$ cat config.mk
export PLATFORM = ihp-sg13g2
export DESIGN_NAME = alu_exec_ctrl
export DESIGN_NICKNAME = d
export VERILOG_FILES = /design/src/rtl/alu_exec_ctrl.sv
export SDC_FILE = /design/constraint.sdc
export NUM_CORES = 1
export LEC_CHECK = 0
export BUFFER_PORTS_ARGS = -buffer_cell sg13g2_buf_2
export CAP_MARGIN = 20
export CORE_MARGIN = 30
export CORE_UTILIZATION = 44
export DETAILED_ROUTE_END_ITERATION = 8
export GPL_ROUTABILITY_DRIVEN = 0
export PLACE_DENSITY = 0.89
export SLEW_MARGIN = 20
export SYNTH_ARGS = -nofsm -noshare
export SYNTH_HDL_FRONTEND = slang
export SYNTH_SLANG_ARGS = --single-unit
export TNS_END_PERCENT = 30
$ cat constraint.sdc
create_clock -name clk -period 0.8 [get_ports clk]
set_input_delay 0.04 -clock clk [delete_from_list [all_inputs] [get_ports clk]]
set_output_delay 0.04 -clock clk [all_outputs]
set_load 0.01 [all_outputs]
$ cat src/rtl/alu_exec_ctrl.sv
// Execute-stage sequencer in front of the ALU: fetches operands, strobes the
// ALU mode for one cycle, writes the result back and keeps the C/Z flags.
module alu_exec_ctrl #(
    parameter int unsigned REG_AW = 2
) (
    input  logic              clk,
    input  logic              reset,
    input  logic              instr_valid,
    output logic              instr_ready,
    input  logic [7:0]        instr_op,
    input  logic [REG_AW-1:0] instr_rd,
    input  logic [REG_AW-1:0] instr_rs,
    input  logic              instr_imm_en,
    input  logic [7:0]        instr_imm,
    output logic [REG_AW-1:0] rf_raddr_a,
    output logic [REG_AW-1:0] rf_raddr_b,
    input  logic [7:0]        rf_rdata_a,
    input  logic [7:0]        rf_rdata_b,
    output logic [7:0]        alu_a,
    output logic [7:0]        alu_b,
    output logic [7:0]        alu_mode,
    output logic              alu_clr,
    input  logic [7:0]        alu_out,
    input  logic              alu_carry,
    input  logic              alu_zero,
    output logic              rf_we,
    output logic [REG_AW-1:0] rf_waddr,
    output logic [7:0]        rf_wdata,
    output logic              flag_c,
    output logic              flag_z,
    input  logic [1:0]        cond_sel,
    output logic              cond_true,
    output logic              done,
    output logic              illegal_op
);

    // ALU mode codes shared with the ALU
    localparam logic [7:0] ALU_NON = 8'h00;
    localparam logic [7:0] ALU_ADD = 8'h01;
    localparam logic [7:0] ALU_SUB = 8'h02;
    localparam logic [7:0] ALU_AND = 8'h03;
    localparam logic [7:0] ALU_OR  = 8'h04;
    localparam logic [7:0] ALU_XOR = 8'h05;
    localparam logic [7:0] ALU_NOT = 8'h06;
    localparam logic [7:0] ALU_SHL = 8'h07;
    localparam logic [7:0] ALU_SHR = 8'h08;

    typedef enum logic [1:0] {StIdle, StRead, StExec, StWb} state_t;

    state_t            state_q, state_d;
    logic [7:0]        op_q;
    logic [REG_AW-1:0] rd_q;
    logic [REG_AW-1:0] rs_q;
    logic              imm_en_q;
    logic [7:0]        imm_q;
    logic              op_legal;
    logic              accept;

    // Any code outside the defined ALU set (including ALU_NON) is dropped.
    assign op_legal = (op_q == ALU_ADD) || (op_q == ALU_SUB) || (op_q == ALU_AND) ||
                      (op_q == ALU_OR)  || (op_q == ALU_XOR) || (op_q == ALU_NOT) ||
                      (op_q == ALU_SHL) || (op_q == ALU_SHR);

    assign accept     = instr_valid && instr_ready;
    assign rf_raddr_a = rd_q;
    assign rf_raddr_b = rs_q;
    assign rf_waddr   = rd_q;
    assign rf_wdata   = alu_out;

    // State, instruction latch, operand registers, flags and status pulses
    always_ff @(posedge clk) begin
        if (reset) begin
            state_q    <= StIdle;
            op_q       <= ALU_NON;
            rd_q       <= '0;
            rs_q       <= '0;
            imm_en_q   <= 1'b0;
            imm_q      <= 8'h00;
            alu_a      <= 8'h00;
            alu_b      <= 8'h00;
            flag_c     <= 1'b0;
            flag_z     <= 1'b0;
            done       <= 1'b0;
            illegal_op <= 1'b0;
        end else begin
            state_q    <= state_d;
            done       <= (state_q == StWb);
            illegal_op <= (state_q == StRead) && !op_legal;
            if (accept) begin
                op_q     <= instr_op;
                rd_q     <= instr_rd;
                rs_q     <= instr_rs;
                imm_en_q <= instr_imm_en;
                imm_q    <= instr_imm;
            end
            if (state_q == StRead) begin
                alu_a <= rf_rdata_a;
                alu_b <= imm_en_q ? imm_q : rf_rdata_b;
            end
            if (state_q == StWb) begin
                flag_c <= alu_carry;
                flag_z <= alu_zero;
            end
        end
    end

    // Next state and per-state strobes; reset masks strobes combinationally
    always_comb begin
        state_d     = state_q;
        instr_ready = 1'b0;
        alu_mode    = ALU_NON;
        alu_clr     = 1'b1;
        rf_we       = 1'b0;
        case (state_q)
            StIdle: begin
                instr_ready = !reset;
                if (instr_valid && !reset) begin
                    state_d = StRead;
                end
            end
            StRead: begin
                state_d = op_legal ? StExec : StIdle;
            end
            StExec: begin
                alu_mode = reset ? ALU_NON : op_q;
                alu_clr  = reset;
                state_d  = StWb;
            end
            StWb: begin
                // ALU holds the mode captured at the end of EXEC
                alu_clr = reset;
                rf_we   = !reset;
                state_d = StIdle;
            end
            default: begin
                state_d = StIdle;
            end
        endcase
    end

    // Jump condition from the architectural flags
    always_comb begin
        cond_true = 1'b1;
        case (cond_sel)
            2'd0:    cond_true = 1'b1;
            2'd1:    cond_true = flag_z;
            2'd2:    cond_true = flag_c;
            default: cond_true = !flag_z;
        endcase
    end

endmodule

==> parameters.txt, run 1 <==
Parameter                              Value

Route
  Remaining routing DRC violations    0
  Final routed wire length divided by cell count    26.2 um
  Total wire length    9840 um
  Per-cell via count in the routed design    4.85
  Detailed Routing Iterations Pass 1    4
  Number of DRC markers after the initial detailed-route iteration    119
  Number of vias in the routed layout    1,819
  Antenna-violating nets left    0

Flow run
  Number of max-cap violations    0

Timing
  Worst-case clock skew    0.00291 ns
  Shortest clock period the worst path allows after layout    0.947 ns
  Count of final hold-check violations    0
  Relative slew slack    94.1%
  Sum Neg Setup Slack    -4.20 ns
  Post-route fraction of the period consumed by the critical path    118%
  Final worst slack    -0.147 ns
  Number of max-slew violations in the final report    0
  Unrepaired setup endpoints after global routing    yes
  Number of endpoints failing setup at the final stage    49
  Transition time at the pin with the least slew margin    0.148 ns
  Max frequency    1060 MHz
  Max-fanout violation count    0

Floorplan
  Rows    24
  Die width    153 um
  Overall die height    153 um
  Total I/O pin count    98
  Area of the die    23,500 sq um
  Core Area    8400 sq um
  Initial Util    45.4%
  Inserted tap cell count    0

Power and ir drop
  Max IR drop VDD    12.9 mV
  Leakage Power    217 nW
  Pwr dens    842 nW/um^2

Cells and area
  Area occupied by registers    2110 sq um
  Post-route cell area    5640 sq um
  Area of combinational cells with multiple inputs    1450 sq um
  Antenna cells    0
  Number of fill cells    398
  Final net count    424
  Share of final-layout standard cells stronger than drive strength 1    32.3%
  Area added between synthesis and finish    47.6%

Status
  Outcome    complete, but fails checks
  Violations in the final reports    setup timing

Worst hold path
  Hold/Removal Path Class    input port to register

Place
  Worst Setup Slack post-DPL    -0.0171 ns
  Area after detailed placement    4820 sq um
  Detailed placement HPWL    7800 um
  I/O Buffers    81

Clock tree
  TritonCTS Sinks    43
  CTS tree    done
  Maximum level of the CTS H-tree    3
  Clock root cell    buf_4
  Clock slew at reported path FFs    0.04 ns
  Number of buffers added by the clock tree synthesis step    9
  Bufs on Longest Clock Path    2
  Later-pin clock latency in the skew report    0.23 ns

Worst setup path
  Arrival time of data at the critical path endpoint    1.06 ns
  Required time of the worst setup path    0.91 ns
  Critical path capture point type    register
  Critical Path Fanout Max    4
  WS Path Type    register to register
  Crit start category    register

Synthesis
  Number of distinct library cells after synthesis    22
  Synth warnings    1
  Post-synthesis cell area    3820 sq um
  Post-synthesis sequential area ratio    55.2%
  Instance count of the mapped netlist    201
  Post-synthesis register bit count    43
  Avg Synthesized Cell Area    19.0 sq um

Global route
  GRT overflow    0
  First-pass GRT wire length    14,200 um
  GRT Resource Usage Total    5.67%
  Via count of the first global-routing pass    1,920
  Number of antenna violations at the first check in global routing    0
  Largest net degree at the start of global routing    9
[cell type report]
cell class	instances	share of cell area [%]
inverters	2	0.322
tie cells	43	5.54
multi-input cells	133	25.8
repair buffers	140	28.1
clock buffers	9	2.32
flip-flops and latches	43	37.5
clock inverters	5	0.483
[critical path, cell delays in order, from the launching register on]
cell and delay, ns:
dfrbpq_2 0.20, buf_2 0.09, nor3_2 0.13, nand2_2 0.13, buf_2 0.13, mux2_1 0.14
[routing by layer]
metal   part of all wire [%]  GRT usage (%)  up-vias  routed length, um
Metal1                     -              -      992                  -
Metal2                    60           15.6      800               5930
Metal3                    39           7.94       27               3790
Metal4                   1.1              0        0                113
Metal5                     0              0        -                  0
[placed cells by master (no fill, tap or decap), types with 4 or more instances in the layout]
| cell | n |
|---|---|
| inv_1 | 5 |
| dfrbpq_1 | 40 |
| dlygate4sd3_1 | 31 |
| mux2_1 | 29 |
| buf_2 | 88 |
| nor2b_1 | 22 |
| tiehi | 43 |
| nand2_1 | 17 |
| nor3_1 | 10 |
| nor2_1 | 20 |
| a21oi_1 | 10 |
| nand2_2 | 4 |
| buf_1 | 11 |
| buf_4 | 13 |
| buf_8 | 6 |
| and2_1 | 9 |
[sequential cells by signal, indices dropped and copies added (netlist names)]
register and count:
rf_raddr_a 2, alu_a 8, op_q 8, done 1, state_q 2, illegal_op 1, imm_q 8, rf_raddr_b 2
flag_z 1, alu_b 8, flag_c 1, imm_en_q 1
[cell usage after synthesis]
cell	n	area share (%)
buf_2	1	0.24
nor4_1	1	0.29
xnor2_1	2	0.76
tiehi	1	0.19
inv_1	2	0.29
nand2_2	2	0.57
mux2_1	29	14
a21oi_1	10	2.4
nand3_1	2	0.48
nor2b_1	22	5.2
nor2_1	21	4.0
nor3_1	10	2.4
a22oi_1	1	0.28
and2_1	9	2.1
nor2_2	1	0.29
buf_8	6	3.7
nand2b_1	1	0.24
a21o_1	1	0.33
buf_1	15	2.9
nand2_1	19	3.6
nor3_2	2	0.86
dfrbpq_1	43	55
[per-stage QoR]
step,util [%],hold slack (ns),power (mW),cells
after floorplan,-,0.144,3.53,243
after global placement,57.4,0.0800,3.71,323
after CTS,65.6,0.000733,4.74,368
final,67.1,0.0164,4.75,375
after global routing,67.1,0.000647,4.93,375
after detailed placement,57.4,0.0800,3.73,323
[cells by family after synthesis]
kind of cell	count (synthesis)	synth area share, %
and+or+nand+nor	90	20.0
DFF	43	55.2
muxes	29	13.8
buffers and inverters	24	7.08
AOI/OAI and AO/OA	12	2.99
xor gates and xnor gates	2	0.760
other	1	0.190
[path summary, 6_finish.rpt]
kind / from / to / slack [ns] / cells after the start
worst min-delay path: instr_rd[0] / rf_raddr_a[0] / 0.02 / 2
worst max register to register: state_q[0] / op_q[3] / -0.15 / 5
worst max-delay path: state_q[0] / op_q[3] / -0.15 / 5
worst min register to register: alu_a[6] / alu_a[6] / 0.31 / 2
[power breakdown]
part           total, mW  internal, mW  switching (mW)
Combinational      0.689         0.417           0.272
Clock              0.906         0.432           0.474
Sequential          3.15          3.09          0.0587
Total               4.75          3.94           0.805
[what timing repair did]
item	in CTS	in global routing
pin swaps	3	7
setup buffers	3	4
endpoints found under the hold margin	28	3
hold buffers	28	3
resized for setup	10	12
setup endpoints to repair	39	51
Power figures use the tool's default switching activity.
==> inputs of run 2 (changes only) <==
CORE_ASPECT_RATIO = 0.7   (was default)
==> parameters.txt, run 2 (synthesized netlist as in run 1, its figures left out) <==
Parameter                              Value

Clock tree
  Number of buffers added by the clock tree synthesis step    9 (unchanged)
  Clock slew at reported path FFs    0.05 ns (was 0.04 ns)
  Maximum level of the CTS H-tree    3 (unchanged)
  Bufs on Longest Clock Path    2 (unchanged)
  CTS tree    done (unchanged)
  Later-pin clock latency in the skew report    0.23 ns (about the same)
  Clock root cell    buf_4 (unchanged)
  TritonCTS Sinks    43 (unchanged)

Status
  Violations in the final reports    setup timing (unchanged)
  Outcome    complete, but fails checks (unchanged)

Cells and area
  Area added between synthesis and finish    54.9% (was 47.6%)
  Most common library cell in the layout ignoring fill and taps    buf_2 (unchanged)
  Post-Route Utilization    70.6% (was 67.1%)
  Most frequent cells in the layout    87 x buf_2, 43 x tiehi, 40 x dfrbpq_1 (was 88 x buf_2, 43 x tiehi, 40 x dfrbpq_1)
  Antenna cells    0 (unchanged)
  Final net count    434 (was 424)
  Share of final-layout standard cells stronger than drive strength 1    37.7% (was 32.3%)

Worst setup path
  Arrival time of data at the critical path endpoint    1.08 ns (was 1.06 ns)
  Crit-path cells    buf_2, buf_8, buf_16, inv_4, nor2_2, buf_2, nor2_1, nor3_2 (was buf_2, nor3_2, nand2_2, buf_2, mux2_1)
  Critical Path Fanout Max    4 (unchanged)
  Startpoint of the most critical register-to-register path    state_q[0] (unchanged)
  Critical Path Max Stage Delay    0.20 ns (about the same)
  Setup slack on the worst flop-to-flop path    -0.18 ns (was -0.15 ns)
  Endpoint of the worst register-to-register path    alu_b[7] (was op_q[3])
  WS Path Type    register to register (unchanged)
  Critical path capture point type    register (unchanged)
  Count of buffering cells on the critical path with inverters included    5 (was 2)
  Worst r2r path cells    8 (was 5)
  CP most frequent cell    buf_2 (unchanged)
  Crit start category    register (unchanged)
  Worst path slowest cell    dfrbpq_2 (unchanged)
  Family of cells with the greatest summed delay on the critical path    buffers and inverters (was simple AND/OR/NAND/NOR gates)
  Required time of the worst setup path    0.90 ns (was 0.91 ns)

Floorplan
  Rows    20 (was 24)
  Die width    171 um (was 153 um)
  Overall die height    138 um (was 153 um)
  Initial Util    45.6% (was 45.4%)
  Total I/O pin count    98 (unchanged)
  Area of the die    23,600 sq um (was 23,500 sq um)
  Inserted tap cell count    0 (unchanged)
  Core Area    8380 sq um (was 8400 sq um)

Power and ir drop
  Switching Share    17.7% (was 17.0%)
  Reg power frac    64.9% (was 66.4%)
  Pwr dens    820 nW/um^2 (was 842 nW/um^2)
  Leakage Power    206 nW (was 217 nW)
  Max IR drop VDD    7.59 mV (was 12.9 mV)
  Internal power of the cells    3.99 mW (was 3.94 mW)
  Net switching power figure    0.860 mW (was 0.805 mW)
  Combinational share of power    16.1% (was 14.5%)
  Clock network power share    19.1% (about the same)

Timing
  Final-layout worst hold slack    0.0800 ns (was 0.0164 ns)
  Relative slew slack    91.9% (was 94.1%)
  Worst-case clock skew    0.00737 ns (was 0.00291 ns)
  Number of endpoints failing setup at the final stage    52 (was 49)
  Max-fanout violation count    0 (unchanged)
  Number of max-slew violations in the final report    0 (unchanged)
  Sum Neg Setup Slack    -7.09 ns (was -4.20 ns)
  Count of final hold-check violations    0 (unchanged)
  Final worst slack    -0.179 ns (was -0.147 ns)
  Unrepaired setup endpoints after global routing    yes (unchanged)
  Post-route fraction of the period consumed by the critical path    122% (was 118%)
  Transition time at the pin with the least slew margin    0.204 ns (was 0.148 ns)
  Shortest clock period the worst path allows after layout    0.979 ns (was 0.947 ns)
  Max frequency    1020 MHz (was 1060 MHz)

Route
  Per-cell via count in the routed design    4.88 (was 4.85)
  Total wire length    10,200 um (was 9840 um)
  Final routed wire length divided by cell count    26.6 um (was 26.2 um)
  Antenna-violating nets left    0 (unchanged)
  Remaining routing DRC violations    0 (unchanged)
  Number of vias in the routed layout    1,880 (was 1,819)
  Detailed Routing Iterations Pass 1    4 (unchanged)
  Number of DRC markers after the initial detailed-route iteration    78 (was 119)

Place
  Detailed placement HPWL    7660 um (was 7800 um)
  I/O Buffers    81 (unchanged)

Worst hold path
  Startpoint of the tightest hold check path    alu_out[1] (was instr_rd[0])
  Hold/Removal Path Class    input port to primary output (was input port to register)
  Worst hold path cell count    0 (was 2)
  Worst hold endpoint    rf_wdata[1] (was rf_raddr_a[0])

Global route
  Via count of the first global-routing pass    1,943 (was 1,920)
  GRT overflow    0 (unchanged)
  Number of antenna violations at the first check in global routing    0 (unchanged)
  Largest net degree at the start of global routing    9 (unchanged)
  GRT Resource Usage Total    5.56% (was 5.67%)
  First-pass GRT wire length    14,100 um (was 14,200 um)

Flow run
  Number of max-cap violations    0 (unchanged)
[run 2: worst max-delay path by stage]
stage	slack, ns	start	cells past startpoint	to
final	-0.18	state_q[0]	8	alu_b[7]
after detailed placement	-0.05	state_q[0]	4	imm_en_q
after global routing	-0.24	state_q[0]	8	alu_b[7]
after floorplan	-0.05	state_q[0]	5	imm_en_q
after global placement	-0.01	state_q[0]	6	alu_b[2]
after CTS	-0.15	state_q[0]	5	alu_mode[0]
[run 2: layer usage]
| layer | global-route usage, % | wire length (um) | share of wire [%] | vias to the layer above |
|---|---|---|---|---|
| Metal1 | - | - | - | 1008 |
| Metal2 | 14.9 | 6240 | 61 | 846 |
| Metal3 | 7.97 | 3910 | 38 | 26 |
| Metal4 | 0.0185 | 83 | 0.81 | 0 |
| Metal5 | 0 | 0 | 0 | - |
[run 2: power groups by stage]
stage               Clock [mW]  Combinational [mW]  Sequential, mW
finish                   0.925               0.780            3.15
global route              1.03               0.840            3.16
CTS                      0.944               0.657            3.15
detailed placement           0               0.555            3.18
global placement             0               0.536            3.18
floorplan                    0               0.348            3.18
[run 2: repair_timing]
action,in CTS,in global routing
hold endpoints to repair,24,8
endpoints found under the setup margin,42,53
resized for setup,10,45
setup buffers,5,3
hold buffers,24,8
pin swaps,6,14
[run 2: stage by stage]
step | setup slack, ns | cell area [sq um] | power (mW) | instances
CTS | -0.154 | 5490 | 4.75 | 374
finish | -0.179 | 5920 | 4.85 | 385
floorplan | -0.0519 | 4120 | 3.53 | 243
global route | -0.240 | 5920 | 5.03 | 385
detailed placement | -0.0458 | 4840 | 3.74 | 331
global placement | -0.0143 | 4840 | 3.71 | 331
[run 2: cell type report]
cell class / instances / area, sq um
Clock buffer: 9 / 131
Sequential cell: 43 / 2110
Inverter: 2 / 21.8
Multi-Input combinational cell: 133 / 1540
Clock inverter: 5 / 27.2
Tie cell: 43 / 312
Fill cell: 368 / 2470
Timing Repair Buffer: 150 / 1770
==> inputs of run 3 (changes only) <==
--- a/config.mk
+++ b/config.mk
@@ -11,4 +11,5 @@
 export CORE_MARGIN = 30
 export CORE_UTILIZATION = 44
+export CTS_BUF_LIST = sg13g2_buf_8 sg13g2_buf_16
 export DETAILED_ROUTE_END_ITERATION = 8
 export GPL_ROUTABILITY_DRIVEN = 0
==> constraint.sdc (replaced) <==
create_clock -name clk -period 0.8 [get_ports clk]
set_input_delay 0.16 -clock clk [delete_from_list [all_inputs] [get_ports clk]]
set_output_delay 0.16 -clock clk [all_outputs]
set_load 0.01 [all_outputs]
==> parameters.txt, run 3 (synthesized netlist as in run 1, its figures left out) <==
Parameter                              Value

Status
  Outcome    complete, but fails checks (unchanged)
  Violations in the final reports    setup timing (unchanged)

Floorplan
  Rows    20 (unchanged)
  Inserted tap cell count    0 (unchanged)
  Initial Util    45.6% (unchanged)
  Core Area    8380 sq um (unchanged)
  Total I/O pin count    98 (unchanged)
  Die width    171 um (unchanged)
  Area of the die    23,600 sq um (unchanged)
  Overall die height    138 um (unchanged)

Worst setup path
  Arrival time of data at the critical path endpoint    0.80 ns (was 1.08 ns)
  Required time of the worst setup path    0.64 ns (was 0.90 ns)
  Crit start category    register (unchanged)
  Critical Path Fanout Max    8 (was 4)
  WS Path Type    register to primary output (was register to register)
  Critical path capture point type    primary output (was register)

Route
  Final routed wire length divided by cell count    25.8 um (was 26.6 um)
  Total wire length    9080 um (was 10,200 um)
  Metal3 WL    3620 um (was 3910 um)
  Number of vias in the routed layout    1,694 (was 1,880)
  Detailed Routing Iterations Pass 1    4 (unchanged)
  Remaining routing DRC violations    0 (unchanged)
  Per-cell via count in the routed design    4.81 (was 4.88)
  Topmost layer with routed signal wires    Metal4 (unchanged)
  Antenna-violating nets left    0 (unchanged)
  Routed length on Metal4    230 um (was 83 um)
  Routed length on Metal2    5230 um (was 6240 um)
  Number of DRC markers after the initial detailed-route iteration    90 (was 78)

Global route
  GRT Resource Usage Total    5.19% (was 5.56%)
  Via count of the first global-routing pass    1,801 (was 1,943)
  Number of antenna violations at the first check in global routing    0 (unchanged)
  Largest net degree at the start of global routing    9 (unchanged)
  First-pass GRT wire length    13,100 um (was 14,100 um)
  GRT overflow    0 (unchanged)

Timing
  Number of max-slew violations in the final report    0 (unchanged)
  Transition time at the pin with the least slew margin    0.194 ns (was 0.204 ns)
  Number of endpoints failing setup at the final stage    50 (was 52)
  Max frequency    1040 MHz (was 1020 MHz)
  Final worst slack    -0.165 ns (was -0.179 ns)
  Unrepaired setup endpoints after global routing    yes (unchanged)
  Shortest clock period the worst path allows after layout    0.965 ns (was 0.979 ns)
  Max-fanout violation count    0 (unchanged)
  Post-route fraction of the period consumed by the critical path    121% (was 122%)
  Sum Neg Setup Slack    -4.46 ns (was -7.09 ns)
  Count of final hold-check violations    0 (unchanged)
  Worst-case clock skew    0.00189 ns (was 0.00737 ns)
  Relative slew slack    92.2% (was 91.9%)

Cells and area
  Most common library cell in the layout ignoring fill and taps    buf_2 (unchanged)
  Antenna cells    0 (unchanged)
  Share of final-layout standard cells stronger than drive strength 1    36.1% (was 37.7%)
  Area occupied by registers    2110 sq um (unchanged)
  Area added between synthesis and finish    39.1% (was 54.9%)
  Most frequent cells in the layout    85 x buf_2, 43 x tiehi, 40 x dfrbpq_1 (was 87 x buf_2, 43 x tiehi, 40 x dfrbpq_1)
  Final net count    401 (was 434)
  Number of fill cells    429 (was 368)
  Area of combinational cells with multiple inputs    1500 sq um (was 1540 sq um)

Clock tree
  Clock root cell    buf_8 (was buf_4)
  Bufs on Longest Clock Path    2 (unchanged)
  CTS tree    done (unchanged)
  Clock slew at reported path FFs    0.03 ns (was 0.05 ns)
  Number of buffers added by the clock tree synthesis step    9 (unchanged)
  TritonCTS Sinks    43 (unchanged)
  Post-CTS Hold Buffers    0 (was 24)
  Maximum level of the CTS H-tree    3 (unchanged)
  Later-pin clock latency in the skew report    0.17 ns (was 0.23 ns)

Power and ir drop
  Leakage Power    227 nW (was 206 nW)
  Max IR drop VDD    8.86 mV (was 7.59 mV)
  Pwr dens    972 nW/um^2 (was 820 nW/um^2)
  Overall Power    5.17 mW (was 4.85 mW)

Worst hold path
  Hold/Removal Path Class    input port to register (was input port to primary output)

Place
  Worst Setup Slack post-DPL    -0.103 ns (was -0.0458 ns)
  I/O Buffers    81 (unchanged)
  Detailed placement HPWL    7510 um (was 7660 um)

Flow run
  Number of max-cap violations    0 (unchanged)
-- run 3: repair_timing --
action	4_1_cts	5_1_grt
resized for setup	21	12
setup endpoints to repair	49	51
setup buffers	6	3
pin swaps	13	5
-- run 3: worst paths after layout --
kind	to	slack (ns)	from	cells past startpoint
worst max-delay path	alu_mode[4]	-0.16	state_q[1]	5
worst min-delay path	alu_a[5]	0.16	rf_rdata_a[5]	3
worst max register to register	imm_q[0]	-0.10	state_q[1]	5
worst min register to register	alu_a[2]	0.30	alu_a[2]	2
-- run 3: cell type report --
| class | count | area share [%] |
|---|---|---|
| clock buffers | 9 | 3.99 |
| clock inverters | 5 | 0.512 |
| inverters | 2 | 0.307 |
| multi-input cells | 133 | 28.3 |
| flip-flops and latches | 43 | 39.7 |
| tie cells | 43 | 5.87 |
| repair buffers | 117 | 21.3 |
-- run 3: routing by layer --
metal	track usage, %	vias up
Metal2	13.8	721
Metal1	-	943
Metal3	7.57	30
Metal5	0	-
Metal4	0.0185	0
-- run 3: per-stage QoR --
stage / instance area (sq um) / hold slack, ns / util, % / instances
2_1_floorplan: 4120 / 0.266 / - / 243
3_3_place_gp: 4850 / 0.286 / 57.8 / 331
3_5_place_dp: 4850 / 0.290 / 57.8 / 331
4_1_cts: 5250 / 0.146 / 62.7 / 350
5_1_grt: 5310 / 0.157 / 63.4 / 352
6_report: 5310 / 0.156 / 63.4 / 352
-- run 3: report_power, final --
part,switching [mW],internal [mW]
clock network,0.549,0.844
logic,0.264,0.344
registers,0.0602,3.10
total,0.874,4.29
-- run 3: worst max-delay path, stage by stage, from the launching register on --
cell      delay, ns
dfrbpq_2       0.21
inv_4          0.03
nor3_2         0.11
buf_8          0.11
and2_1         0.09
buf_2          0.08
